--- src/rtl/if_refill.sv ---
// I-cache line refill engine: turns an IF-stage miss into a B-beat read burst,
// writes each beat into the data array, then commits tag+valid into the LRU way.
module if_refill #(
  parameter int N = 2,
  parameter int B = 8,
  parameter int S = 64
) (
  input  logic                                   clk,
  input  logic                                   reset,
  input  logic                                   IF_miss,
  input  logic [63:0]                            IF_addr,
  input  logic [((N>1)?$clog2(N):1)-1:0]         lru_way,
  input  logic                                   flush,
  output logic [63:0]                            m_araddr,
  output logic                                   m_arvalid,
  input  logic                                   m_arready,
  input  logic [63:0]                            m_rdata,
  input  logic                                   m_rvalid,
  input  logic                                   m_rlast,
  output logic                                   m_rready,
  output logic                                   fill_we,
  output logic [$clog2(S)-1:0]                   fill_set,
  output logic [((N>1)?$clog2(N):1)-1:0]         fill_way,
  output logic [$clog2(B)-1:0]                   fill_word,
  output logic [63:0]                            fill_data,
  output logic                                   fill_tag_we,
  output logic [63-$clog2(S)-$clog2(B)-3:0]      fill_tag,
  output logic                                   refill_busy,
  output logic                                   refill_err
);
  localparam int WW = (N > 1) ? $clog2(N) : 1;
  localparam int SB = $clog2(S);
  localparam int BB = $clog2(B);
  localparam int YB = 3;
  localparam int TB = 64 - SB - BB - YB;
  localparam int LB = TB + SB;

  typedef enum logic [2:0] {IDLE, REQ, DATA, DRAIN, COMMIT} state_t;

  state_t          state, nxt;
  logic [LB-1:0]   line_q;
  logic [WW-1:0]   way_q;
  logic [BB-1:0]   cnt;
  logic            beat, last_beat, accept;

  assign last_beat   = (cnt == BB'(B-1));
  assign accept      = (state == IDLE) && IF_miss && !flush;
  assign refill_busy = (state != IDLE);
  assign m_araddr    = {line_q, {(BB+YB){1'b0}}};
  assign fill_set    = line_q[SB-1:0];
  assign fill_tag    = line_q[LB-1:SB];
  assign fill_way    = way_q;
  assign fill_word   = cnt;
  assign fill_data   = fill_we ? m_rdata : 64'd0;

  logic unused_addr_lo;
  assign unused_addr_lo = ^IF_addr[BB+YB-1:0];

  always_ff @(posedge clk or posedge reset) begin
    if (reset) state <= IDLE;
    else       state <= nxt;
  end

  always_comb begin
    nxt         = state;
    m_arvalid   = 1'b0;
    m_rready    = 1'b0;
    fill_we     = 1'b0;
    fill_tag_we = 1'b0;
    beat        = 1'b0;
    case (state)
      IDLE:   if (IF_miss && !flush) nxt = REQ;
      REQ: begin
        m_arvalid = 1'b1;
        // a request already accepted cannot be withdrawn; its beats must be drained
        if (m_arready)  nxt = flush ? DRAIN : DATA;
        else if (flush) nxt = IDLE;
      end
      DATA: begin
        m_rready = 1'b1;
        beat     = m_rvalid;
        fill_we  = m_rvalid && !flush;
        if (beat && last_beat) nxt = flush ? IDLE : COMMIT;
        else if (flush)        nxt = DRAIN;
      end
      DRAIN: begin
        m_rready = 1'b1;
        beat     = m_rvalid;
        if (beat && last_beat) nxt = IDLE;
      end
      COMMIT: begin
        fill_tag_we = 1'b1;
        nxt         = IDLE;
      end
      default: nxt = IDLE;
    endcase
  end

  always_ff @(posedge clk or posedge reset) begin
    if (reset) begin
      line_q     <= '0;
      way_q      <= '0;
      cnt        <= '0;
      refill_err <= 1'b0;
    end else begin
      if (accept) begin
        line_q <= IF_addr[63:BB+YB];
        way_q  <= lru_way;
        cnt    <= '0;
      end else if (beat) begin
        cnt <= last_beat ? '0 : cnt + 1'b1;
        // completion is decided by the count; rlast only flags a protocol error
        if (m_rlast != last_beat) refill_err <= 1'b1;
      end
    end
  end
endmodule
--- config.mk ---
export PLATFORM = ihp-sg13g2
export DESIGN_NAME = if_refill
export DESIGN_NICKNAME = d
export VERILOG_FILES = /design/src/rtl/if_refill.sv
export SDC_FILE = /design/constraint.sdc
export NUM_CORES = 1
export LEC_CHECK = 0
export BUFFER_PORTS_ARGS = -buffer_cell sg13g2_buf_4
export CORE_ASPECT_RATIO = 0.5
export CORE_MARGIN = 25
export CORE_UTILIZATION = 43
export CTS_CLUSTER_SIZE = 8
export DETAILED_ROUTE_END_ITERATION = 10
export PLACE_DENSITY = 0.89
export SLEW_MARGIN = 40
export SYNTH_ARGS = -nofsm -noshare
export SYNTH_HDL_FRONTEND = slang
export SYNTH_SLANG_ARGS = --single-unit
export TNS_END_PERCENT = 30
--- constraint.sdc ---
create_clock -name clk -period 3.6 [get_ports clk]
set_input_delay 0.54 -clock clk [delete_from_list [all_inputs] [get_ports clk]]
set_output_delay 0.54 -clock clk [all_outputs]
set_load 0.05 [all_outputs]
# ---- Yosys cells after proc, flatten, opt, wreduce, memory -nomap -nowiden
# Cells that the tools add are included.
dict set report totals {
  ff_bits 66
  in_bits 136
  output_inout_bits 196
  wordCells 47
}
dict set report op_classes {
  addsub 1
  eq_ne 10
  mux 18
  n_bitwise 1
  reduce_logical 12
}
# op n
set op_table {}
lappend op_table {{two-way mux 64 bit} 1}
lappend op_table {{two-way mux 3 bit} 10}
lappend op_table {{case mux 3 bit (4 select lines)} 1}
lappend op_table {{equality test 3 x 2 -> 1 bit, second input constant} 2}
lappend op_table {{equality test 3 bit, second input constant} 2}
lappend op_table {{two-way mux 1 bit} 6}
lappend op_table {{inequality test 3 bit, second input constant} 2}
lappend op_table {{logical AND 1 bit} 5}
lappend op_table {{AND reduction 4 bit} 1}
lappend op_table {{adder 3 x 1 -> 3 bit, second input constant} 1}
lappend op_table {{equality test 3 x 1 -> 1 bit, second input constant} 1}
lappend op_table {{zero test 3 bit} 1}
lappend op_table {{AND reduction 3 bit} 1}
lappend op_table {{nonzero test 3 bit} 1}
lappend op_table {{inequality test 2 x 1 -> 1 bit, second input constant} 1}
lappend op_table {{inequality test 2 bit, second input constant} 1}
lappend op_table {{nonzero test 2 bit} 1}
lappend op_table {{OR reduction 2 bit} 1}
lappend op_table {{zero test 1 bit} 1}
lappend op_table {{inequality test 1 bit} 1}
lappend op_table {{inverter 1 bit} 1}

# ---- Logic depth before layout (Yosys ltp)
# Gate-level depths: netlist of the first run.
dict set report depth {
  word_depth 5
  mapped_depth 6
  depth_no_buf 4
}

# ---- Worst setup path before layout of the first run
# OpenSTA, ideal clock, no wires.
dict set report synth_timing {
  path_kind {reg-to-output}
  start {register state[1]}
  end {output fill_data[54]}
  arrival_time_ps 1186
  required_time_ps 3060
  slack_ps 1874
  path_stages_with_launch 6
  n_path_buf 1
  cell_sequence {dfrbpq_1 -> nor2b_2 -> nand2_2 -> nor3_2 -> buf_2 -> and2_1}
}
dict set report synth_via {
  elab_chain_len 3
}
# item line_no
set synth_rtl {}
lappend synth_rtl {{from (decl)} 40} ;# state_t state, nxt;
lappend synth_rtl {{from (signal assigned)} 61} ;# else state <= nxt;
lappend synth_rtl {{equality test 3 x 2 -> 1 bit} 71} ;# case (state)
lappend synth_rtl {{two-way mux 1 bit} 71}
lappend synth_rtl {{net fill_we} 21} ;# output logic fill_we,
lappend synth_rtl {{two-way mux 64 bit} 54} ;# assign fill_data = fill_we ? m_rdata : 64'd0;
lappend synth_rtl {{to (decl)} 25} ;# output logic [63:0] fill_data,
# The timed path passes the listed nets, and every way through them passes these cells.

# ---- Worst setup path in the final report of the first run
dict set report layout_timing {
  start {register state[1]}
  end {output fill_data[9]}
}
dict set report layout_via {
  elab_chain_len 3
}
# item line_no
set layout_rtl {}
lappend layout_rtl {{equality test 3 x 2 -> 1 bit} 71}
lappend layout_rtl {{two-way mux 1 bit} 71}
lappend layout_rtl {{two-way mux 64 bit} 54}
# Every way passes these cells.

==> impl_metrics.env, run 1 <==
export IMPL_internal_power_w=0.00307
export IMPL_cts_tree="done"
export IMPL_fill_cells=421
export IMPL_initial_core_util_pct=45.1
export IMPL_yosys_warnings=1
export IMPL_arrival_ns=1.81
export IMPL_dp_hpwl_mm=20.2
export IMPL_fanout_violations=1
export IMPL_die_h_um=133
export IMPL_port_buffers=319
export IMPL_timing_fmax_ghz=0.425
export IMPL_n_antenna_cell=0
export IMPL_status="finished, violations left"
export IMPL_drive_above_1_share_pct=56.0
export IMPL_end_kind="output port"
export IMPL_synth_top_area_share_pct=54.7
export IMPL_violations="fanout limit"
export IMPL_placed_cell_area_um2=10100
export IMPL_grt_max_degree=17
export IMPL_place_gp_congestion=0.632
export IMPL_coreArea_um2=13100
export IMPL_min_path_type="register to register"
export IMPL_antenna_found_initial=0
export IMPL_finalHoldViolCount=0
export IMPL_wire_per_inst_um=41.6
export IMPL_drc=0
export IMPL_synth_cell_area_um2=5910
export IMPL_synth_distinct_cells=23
export IMPL_cts_resized_gates=0
export IMPL_numCtsBuffers=17
export IMPL_power_frac_comb_pct=48.5
export IMPL_grt_pass1_wl_mm=33.8
export IMPL_slowest_delay_ns=0.22
export IMPL_taps=0
export IMPL_required_ns=3.06
export IMPL_globalRouteTotalUtil_pct=11.3
export IMPL_ant_nets=0
export IMPL_synth_yosys_seq_area_share_pct=54.7
export IMPL_syn_to_final_growth_pct=84.6
export IMPL_hold_start="refill_err$_DFFE_PP0P_"
export IMPL_hold_ws_ns=0.313
export IMPL_wl_mm=25.2
export IMPL_ir_drop_v=0.00323
export IMPL_grt_pass1_vias=3289
export IMPL_tns_ns=0
export IMPL_htreeDepth=4
export IMPL_grt_setup_unrepaired="no"
export IMPL_root_buffer="buf_8"
export IMPL_worstReg2RegStart="state[2]$_DFFE_PP0P_"
export IMPL_yosysTopAreaCell="dfrbpq_1"
export IMPL_clk_pin_slew_ns=0.03
export IMPL_reg2regPathDepth=6
export IMPL_critPathKind="register to output port"
export IMPL_critPathMaxFanout=8
export IMPL_p_sw_share_pct=40.3
export IMPL_power_density_nw_per_um2=471
export IMPL_slowest_stage="dfrbpq_1"
export IMPL_clkPwrFrac_pct=18.5
export IMPL_cts_sinks=66
export IMPL_max_slew_margin_pct=86.6
export IMPL_setup_viol=0
export IMPL_globalRouteOverflowTotal=0
export IMPL_path_cells="nor2b_2, nand2_2, nor3_2, buf_1, buf_1, buf_1, and2_1, buf_4"
export IMPL_finClkSkew_ns=0.00590
export IMPL_min_path_cells=2
export IMPL_cp_common_cell="buf_1"
export IMPL_hold_buffers=0
export IMPL_cp_start_kind="register"
export IMPL_vias_per_cell=5.34
export IMPL_clk_path_buf_depth=2
export IMPL_slew_violations=0
export IMPL_vias=3233
export IMPL_ys_ff_latch=66
export IMPL_seqPwrFrac_pct=33.0
export IMPL_cts_setup_buffers=0
export IMPL_pin_count=332
export IMPL_p_switching_w=0.00207
export IMPL_die_w_um=216
export IMPL_die_area_um2=28700
export IMPL_tightestPinTransition_ns=0.335
export IMPL_avgSynthCellArea_um2=19.7
export IMPL_final_cell_area_um2=10900
export IMPL_fin_crit_ns=2.35
export IMPL_crit_path_start="state[1]$_DFFE_PP0P_"
export IMPL_rows=21
export IMPL_synth_top_cells_by_area="dfrbpq_1 55%, mux2_1 18%, and2_1 11%"
export IMPL_dr_pass1_iters=4
export IMPL_synth_cells=300
export IMPL_drt_iter0_markers=307
export IMPL_finalCritPeriodShare_pct=65.3
export IMPL_clk_latency_ns=0.29
export IMPL_power_leakage_nw=287
export IMPL_fin_nets=729
export IMPL_max_cap_violations=0
-- Yosys cell counts, drive strengths merged --
cell    instances
mux2           59
and3            1
inv             3
nor4            2
dfrbpq         66
or2             1
tielo           1
xor2            1
xnor2           3
nand4           2
o21ai           3
nand3           4
nor2b           1
nand2           1
nand2b          1
and2           69
nor3            2
buf            78
nor2            2
-- through the flow --
stage	worst slack (ns)	utilization (%)	instances	total power [W]
5_1_grt	1.05	83.2	605	0.00529
6_report	1.25	83.2	605	0.00514
2_1_floorplan	1.70	-	305	0.00319
3_3_place_gp	1.47	76.9	574	0.00413
3_5_place_dp	1.43	76.9	574	0.00416
4_1_cts	1.25	83.2	605	0.00517
-- path summary, 6_finish.rpt --
check                                    endpoint  slack, ns
min in group asynchronous   line_q[7]$_DFFE_PP0P_       0.57
hold reg to reg            refill_err$_DFFE_PP0P_       0.31
max in group asynchronous  line_q[39]$_DFFE_PP0P_       2.23
setup / recovery                     fill_data[9]       1.25
setup reg to reg           line_q[51]$_DFFE_PP0P_       1.92
hold / removal             refill_err$_DFFE_PP0P_       0.31
-- area by class of cell --
cell class,count,area [um^2],share of cell area [%]
Clock buffer,17,749,6.87
Clock inverter,14,76.2,0.699
Inverter,3,16.3,0.150
Multi-Input combinational cell,152,1960,17.9
Sequential cell,66,3230,29.6
Tie cell,6,43.5,0.399
Timing Repair Buffer,347,4830,44.3
-- state kept, by name, summed over array words and instances, names as in the netlist --
name / flops
line_q: 58
fill_word: 3
state: 3
fill_way: 1
refill_err: 1
-- power by group through the flow --
stage	clock network (W)	logic (W)	registers, W
2_1_floorplan	0	0.00104	0.00215
3_3_place_gp	0	0.00245	0.00168
3_5_place_dp	0	0.00247	0.00169
4_1_cts	0.000957	0.00252	0.00170
5_1_grt	0.000990	0.00257	0.00173
6_report	0.000950	0.00249	0.00170
-- cell families after synthesis --
family,count (synthesis),synth area share [%]
XOR/XNOR,4,0.983
AND/OR/NAND/NOR,86,13.5
other,1,0.123
flip-flops,66,54.7
multiplexers,59,18.1
AO/OA/AOI/OAI,3,0.461
buffers and inverters,81,12.0
-- critical path, delay by kind of cell, from the launching register on --
family | cells | cell delay, ns
AND/OR/NAND/NOR | 4 | 0.63
flip-flops | 1 | 0.22
buffers and inverters | 4 | 0.67
-- layer usage --
metal / GRT usage, % / vias to the layer above / wire length [um]
Metal3: 14.2 / 80 / 9150
Metal1: - / 1562 / -
Metal5: 0 / - / 0
Metal2: 32.7 / 1591 / 15200
Metal4: 0.696 / 0 / 805
-- cells in the final DEF, fill, tap and decap left out --
master      n
nor2_1      2
or2_1       1
nor3_2      1
tielo       6
dfrbpq_1   66
nand3_1     4
nand2_2     1
buf_16     16
xnor2_1     3
o21ai_1     3
buf_4     319
nand2b_1    1
nor3_1      1
nor2b_2     1
nor4_1      2
xor2_1      1
and2_1     69
nand4_1     2
inv_1      17
and3_1      1
buf_1      28
mux2_1     59
buf_8       1
(Power assumes the default switching activity.)
==> run 2, diff against run 1 <==
--- a/config.mk
+++ b/config.mk
@@ -8,10 +8,10 @@
 export BUFFER_PORTS_ARGS = -buffer_cell sg13g2_buf_4
 export CORE_ASPECT_RATIO = 0.5
 export CORE_MARGIN = 25
-export CORE_UTILIZATION = 43
+export CORE_UTILIZATION = 36
 export CTS_CLUSTER_SIZE = 8
 export DETAILED_ROUTE_END_ITERATION = 10
-export PLACE_DENSITY = 0.89
+export PLACE_DENSITY = 0.8
 export SLEW_MARGIN = 40
 export SYNTH_ARGS = -nofsm -noshare
 export SYNTH_HDL_FRONTEND = slang
==> constraint.sdc (replaced) <==
create_clock -name clk -period 2.11 [get_ports clk]
set_input_delay 0.3165 -clock clk [delete_from_list [all_inputs] [get_ports clk]]
set_output_delay 0.3165 -clock clk [all_outputs]
set_load 0.05 [all_outputs]
==> run 2 against run 1 <==
Effect of this change: the flow still finishes with violations (fanout limit); routed wire length is 12% lower; worst hold slack worse by 0.12 ns; power is 69% higher; sequential power is 69% higher; die area is 13% higher; flip-flop and latch count stayed put; via count is 9.4% lower; largest cell class unchanged.
==> impl_metrics.env, run 2 (same netlist as run 1, synthesis figures left out) <==
export IMPL_wl_mm=22.1
export IMPL_initial_core_util_pct=37.7
export IMPL_finalHoldViolCount=0
export IMPL_root_buffer="buf_8"
export IMPL_vias=2930
export IMPL_syn_to_final_growth_pct=85.4
export IMPL_globalRouteOverflowTotal=0
export IMPL_violations="fanout limit"
export IMPL_max_slew_margin_pct=84.4
export IMPL_htreeDepth=4
export IMPL_drt_metal2_wl_mm=13.8
export IMPL_coreArea_um2=15700
export IMPL_dp_hpwl_mm=19.8
export IMPL_die_h_um=141
export IMPL_tns_ns=0
export IMPL_die_area_um2=32500
export IMPL_power_density_nw_per_um2=791
export IMPL_fin_nets=733
export IMPL_vias_per_cell=4.81
export IMPL_tightestPinTransition_ns=0.391
export IMPL_routed_wl_metal3_mm=8.26
export IMPL_cts_sinks=66
export IMPL_largest_register="line_q"
export IMPL_cp_start_kind="register"
export IMPL_drt_iter0_markers=152
export IMPL_numCtsBuffers=17
export IMPL_ant_nets=0
export IMPL_grt_setup_unrepaired="no"
export IMPL_ir_drop_v=0.0307
export IMPL_critPathKind="register to output port"
export IMPL_clk_latency_ns=0.29
export IMPL_power_leakage_nw=428
export IMPL_timing_fmax_ghz=0.522
export IMPL_critPathMaxFanout=8
export IMPL_fanout_violations=1
export IMPL_end_kind="output port"
export IMPL_hold_buffers=0
export IMPL_arrival_ns=1.60
export IMPL_grt_max_degree=17
export IMPL_hold_ws_ns=0.192
export IMPL_slew_violations=0
export IMPL_antenna_found_initial=0
export IMPL_grt_pass1_wl_mm=30.4
export IMPL_wire_per_inst_um=36.3
export IMPL_die_w_um=231
export IMPL_finClkSkew_ns=0.00355
export IMPL_min_path_type="input pin to register"
export IMPL_clk_pin_slew_ns=0.03
export IMPL_globalRouteTotalUtil_pct=8.80
export IMPL_fin_crit_ns=1.92
export IMPL_finalCritPeriodShare_pct=90.8
export IMPL_pin_count=332
export IMPL_taps=0
export IMPL_drc=0
export IMPL_cts_tree="done"
export IMPL_place_gp_congestion=0.629
export IMPL_rows=23
export IMPL_dr_pass1_iters=4
export IMPL_final_common_cell="buf_4"
export IMPL_cts_resized_gates=0
export IMPL_clk_path_buf_depth=2
export IMPL_largest_reg_flops=58
export IMPL_port_buffers=319
export IMPL_status="finished, violations left"
export IMPL_drive_above_1_share_pct=56.0
export IMPL_final_cell_mix="319 x buf_4, 69 x and2_1, 66 x dfrbpq_1"
export IMPL_fill_cells=705
export IMPL_setup_viol=0
export IMPL_wl_metal4_um=42
export IMPL_grt_pass1_vias=3139
export IMPL_n_antenna_cell=0
export IMPL_required_ns=1.79
export IMPL_max_cap_violations=0
## run 2: where the power goes
group          switching [W]  internal (W)
clock               0.000457       0.00115
sequential          0.000376       0.00250
combinational        0.00259       0.00159
## run 2: stage by stage
step	area, um^2	std cells	utilization (%)	total power [W]	worst slack [ns]
2_1_floorplan	5940	305	-	0.00544	0.431
3_3_place_gp	10100	577	64.4	0.00705	0.444
3_5_place_dp	10100	577	64.4	0.00710	0.427
4_1_cts	10900	608	69.7	0.00873	0.118
5_1_grt	11000	609	69.8	0.00895	0.0574
6_report	11000	609	69.8	0.00866	0.195
## run 2: per-layer routing
metal | vias up | track usage [%] | share of wire, %
Metal1 | 1570 | - | -
Metal2 | 1342 | 24.8 | 62
Metal3 | 18 | 12.0 | 37
Metal4 | 0 | 0 | 0.19
Metal5 | - | 0 | 0
## run 2: final timing paths
check	slack, ns	startpoint	end	depth (start not counted)
worst min register to register	0.29	refill_err$_DFFE_PP0P_	refill_err$_DFFE_PP0P_	2
min in group asynchronous	0.29	reset	line_q[47]$_DFFE_PP0P_	2
worst max-delay path	0.19	state[1]$_DFFE_PP0P_	fill_data[62]	8
worst max register to register	0.59	state[2]$_DFFE_PP0P_	line_q[10]$_DFFE_PP0P_	5
max in group asynchronous	1.16	reset	line_q[38]$_DFFE_PP0P_	5
worst min-delay path	0.19	flush	state[2]$_DFFE_PP0P_	2
## run 2: area by class of cell
class                   instances  area (um^2)  area share [%]
clock inverters                14         76.2           0.696
flip-flops and latches         66         3230            29.5
clock buffers                  17          749            6.84
inverters                       3         16.3           0.149
multi-input cells             152         1960            17.9
tie cells                       6         43.5           0.397
repair buffers                351         4880            44.6
## run 2: worst max-delay path, cell delays in order (launching register included)
cell and delay, ns:
dfrbpq_1 0.22, nor2b_2 0.18, nand2_2 0.11, nor3_2 0.12, buf_8 0.11, buf_1 0.13
buf_1 0.17, and2_1 0.13, buf_4 0.13
## run 2: repair_timing
action / in CTS / in global routing
hold endpoints to repair: 0 / 0
endpoints found under the setup margin: 0 / 7
setup buffers: 0 / 1
==> run 3, diff against run 2 <==
--- a/config.mk
+++ b/config.mk
@@ -8,10 +8,10 @@
 export BUFFER_PORTS_ARGS = -buffer_cell sg13g2_buf_4
 export CORE_ASPECT_RATIO = 0.5
 export CORE_MARGIN = 25
-export CORE_UTILIZATION = 36
+export CORE_UTILIZATION = 43
 export CTS_CLUSTER_SIZE = 8
 export DETAILED_ROUTE_END_ITERATION = 10
-export PLACE_DENSITY = 0.8
+export PLACE_DENSITY = 0.89
 export SLEW_MARGIN = 40
 export SYNTH_ARGS = -nofsm -noshare
 export SYNTH_HDL_FRONTEND = slang
==> constraint.sdc (replaced) <==
create_clock -name clk -period 2.4 [get_ports clk]
set_input_delay 0.36 -clock clk [delete_from_list [all_inputs] [get_ports clk]]
set_output_delay 0.36 -clock clk [all_outputs]
set_load 0.05 [all_outputs]
==> run 3 against run 2 <==
Effect of this change: critical endpoint is now fill_data[14]; die area down 12%; register-to-register slack better by 0.35 ns; power down 12%; the run still ends with fanout limit unresolved; critical path depth down 1; clock skew up 0.0061 ns; combinational power down 11%; largest power group unchanged; clock power down 12%; clock-buffer cell count unchanged; global-route usage up 1.6 points; routed wire length up 4.9%; worst hold slack better by 0.050 ns; highest routed layer unchanged.
==> impl_metrics.env, run 3 (same netlist as run 1, synthesis figures left out) <==
export IMPL_status="finished, violations left"
export IMPL_violations="fanout limit"
export IMPL_grt_max_degree=17
export IMPL_wire_per_inst_um=38.2
export IMPL_fin_nets=732
export IMPL_final_cell_mix="319 x buf_4, 69 x and2_1, 66 x dfrbpq_1"
export IMPL_min_path_cells=2
export IMPL_max_cap_violations=0
export IMPL_drc=0
export IMPL_htreeDepth=4
export IMPL_clk_pin_slew_ns=0.03
export IMPL_grt_pass1_wl_mm=31.2
export IMPL_end_kind="output port"
export IMPL_numCtsBuffers=17
export IMPL_finClkSkew_ns=0.00968
export IMPL_globalRouteOverflowTotal=0
export IMPL_critPathKind="register to output port"
export IMPL_coreArea_um2=13100
export IMPL_finalHoldViolCount=0
export IMPL_dr_pass1_iters=5
export IMPL_tightestPinTransition_ns=0.344
export IMPL_tns_ns=0
export IMPL_largest_register="line_q"
export IMPL_n_antenna_cell=0
export IMPL_vias=3109
export IMPL_max_slew_margin_pct=86.3
export IMPL_timing_fmax_ghz=0.496
export IMPL_cts_resized_gates=0
export IMPL_reg2regPathDepth=5
export IMPL_setup_viol=0
export IMPL_root_buffer="buf_8"
export IMPL_arrival_ns=1.66
export IMPL_drt_metal2_wl_mm=14.1
export IMPL_required_ns=2.04
export IMPL_cts_sinks=66
export IMPL_dp_hpwl_mm=19.9
export IMPL_wl_mm=23.2
export IMPL_port_buffers=319
export IMPL_hold_buffers=0
export IMPL_fanout_violations=1
export IMPL_ant_nets=0
export IMPL_drt_iter0_markers=197
export IMPL_clk_latency_ns=0.30
export IMPL_clk_path_buf_depth=2
export IMPL_critPathMaxFanout=8
export IMPL_die_area_um2=28700
export IMPL_fin_crit_ns=2.02
export IMPL_rows=21
export IMPL_final_common_cell="buf_4"
export IMPL_pin_count=332
export IMPL_cts_setup_buffers=0
export IMPL_fill_cells=419
export IMPL_globalRouteTotalUtil_pct=10.4
export IMPL_cts_tree="done"
export IMPL_antenna_found_initial=0
export IMPL_drive_above_1_share_pct=55.9
export IMPL_ir_drop_v=0.0109
export IMPL_final_cell_area_um2=10900
export IMPL_vias_per_cell=5.11
export IMPL_largest_reg_flops=58
export IMPL_slew_violations=0
export IMPL_placed_cell_area_um2=10100
export IMPL_routed_wl_metal3_mm=8.71
export IMPL_initial_core_util_pct=45.1
export IMPL_pre_cts_slack_ns=0.652
export IMPL_setup_ws_ns=0.383
export IMPL_wl_metal4_um=415
export IMPL_syn_to_final_growth_pct=85.0
export IMPL_min_path_type="input pin to register"
export IMPL_power_leakage_nw=287
export IMPL_die_w_um=216
export IMPL_grt_pass1_vias=3172
export IMPL_grt_setup_unrepaired="no"
export IMPL_power_density_nw_per_um2=700
export IMPL_cp_start_kind="register"
export IMPL_die_h_um=133
export IMPL_place_gp_congestion=0.631
export IMPL_finalCritPeriodShare_pct=84.0
export IMPL_taps=0
-- run 3: final cells by class --
type | count | area, um^2 | area share (%)
repair buffers | 350 | 4860 | 44.4
flip-flops and latches | 66 | 3230 | 29.6
multi-input cells | 152 | 1960 | 17.9
clock buffers | 17 | 749 | 6.85
clock inverters | 14 | 76.2 | 0.697
tie cells | 6 | 43.5 | 0.398
inverters | 3 | 16.3 | 0.149
-- run 3: layer usage --
layer / global-route usage, % / share of wire (%)
Metal5: 0 / 0
Metal4: 0.356 / 1.8
Metal3: 13.7 / 38
Metal2: 29.3 / 61
-- run 3: per-stage QoR --
| step | hold WS [ns] | instances | total power (W) | utilization, % |
|---|---|---|---|---|
| after floorplan | 0.325 | 305 | 0.00478 | - |
| after global placement | 0.280 | 577 | 0.00619 | 77.1 |
| after detailed placement | 0.296 | 577 | 0.00624 | 77.1 |
| after CTS | 0.229 | 608 | 0.00771 | 83.4 |
| after global routing | 0.225 | 608 | 0.00790 | 83.4 |
| final | 0.242 | 608 | 0.00765 | 83.4 |
-- run 3: worst max-delay path, cell delays in order (launching register included) --
cell	delay (ns)
dfrbpq_1	0.21
nor2b_2	0.17
nand2_2	0.12
nor3_2	0.22
buf_1	0.20
buf_1	0.19
and2_1	0.13
buf_4	0.13
-- run 3: power breakdown --
group          switching [W]  internal, W
Combinational        0.00231      0.00140
Sequential          0.000327      0.00220
Clock               0.000410      0.00101
-- run 3: final timing paths --
| check | start | endpoint | slack (ns) |
|---|---|---|---|
| max in group asynchronous | reset | line_q[32]$_DFFE_PP0P_ | 1.38 |
| worst max register to register | state[2]$_DFFE_PP0P_ | line_q[29]$_DFFE_PP0P_ | 0.94 |
| min in group asynchronous | reset | line_q[57]$_DFFE_PP0P_ | 0.36 |
| worst min register to register | refill_err$_DFFE_PP0P_ | refill_err$_DFFE_PP0P_ | 0.30 |
| worst min-delay path | flush | state[2]$_DFFE_PP0P_ | 0.24 |
| worst max-delay path | state[1]$_DFFE_PP0P_ | fill_data[14] | 0.38 |
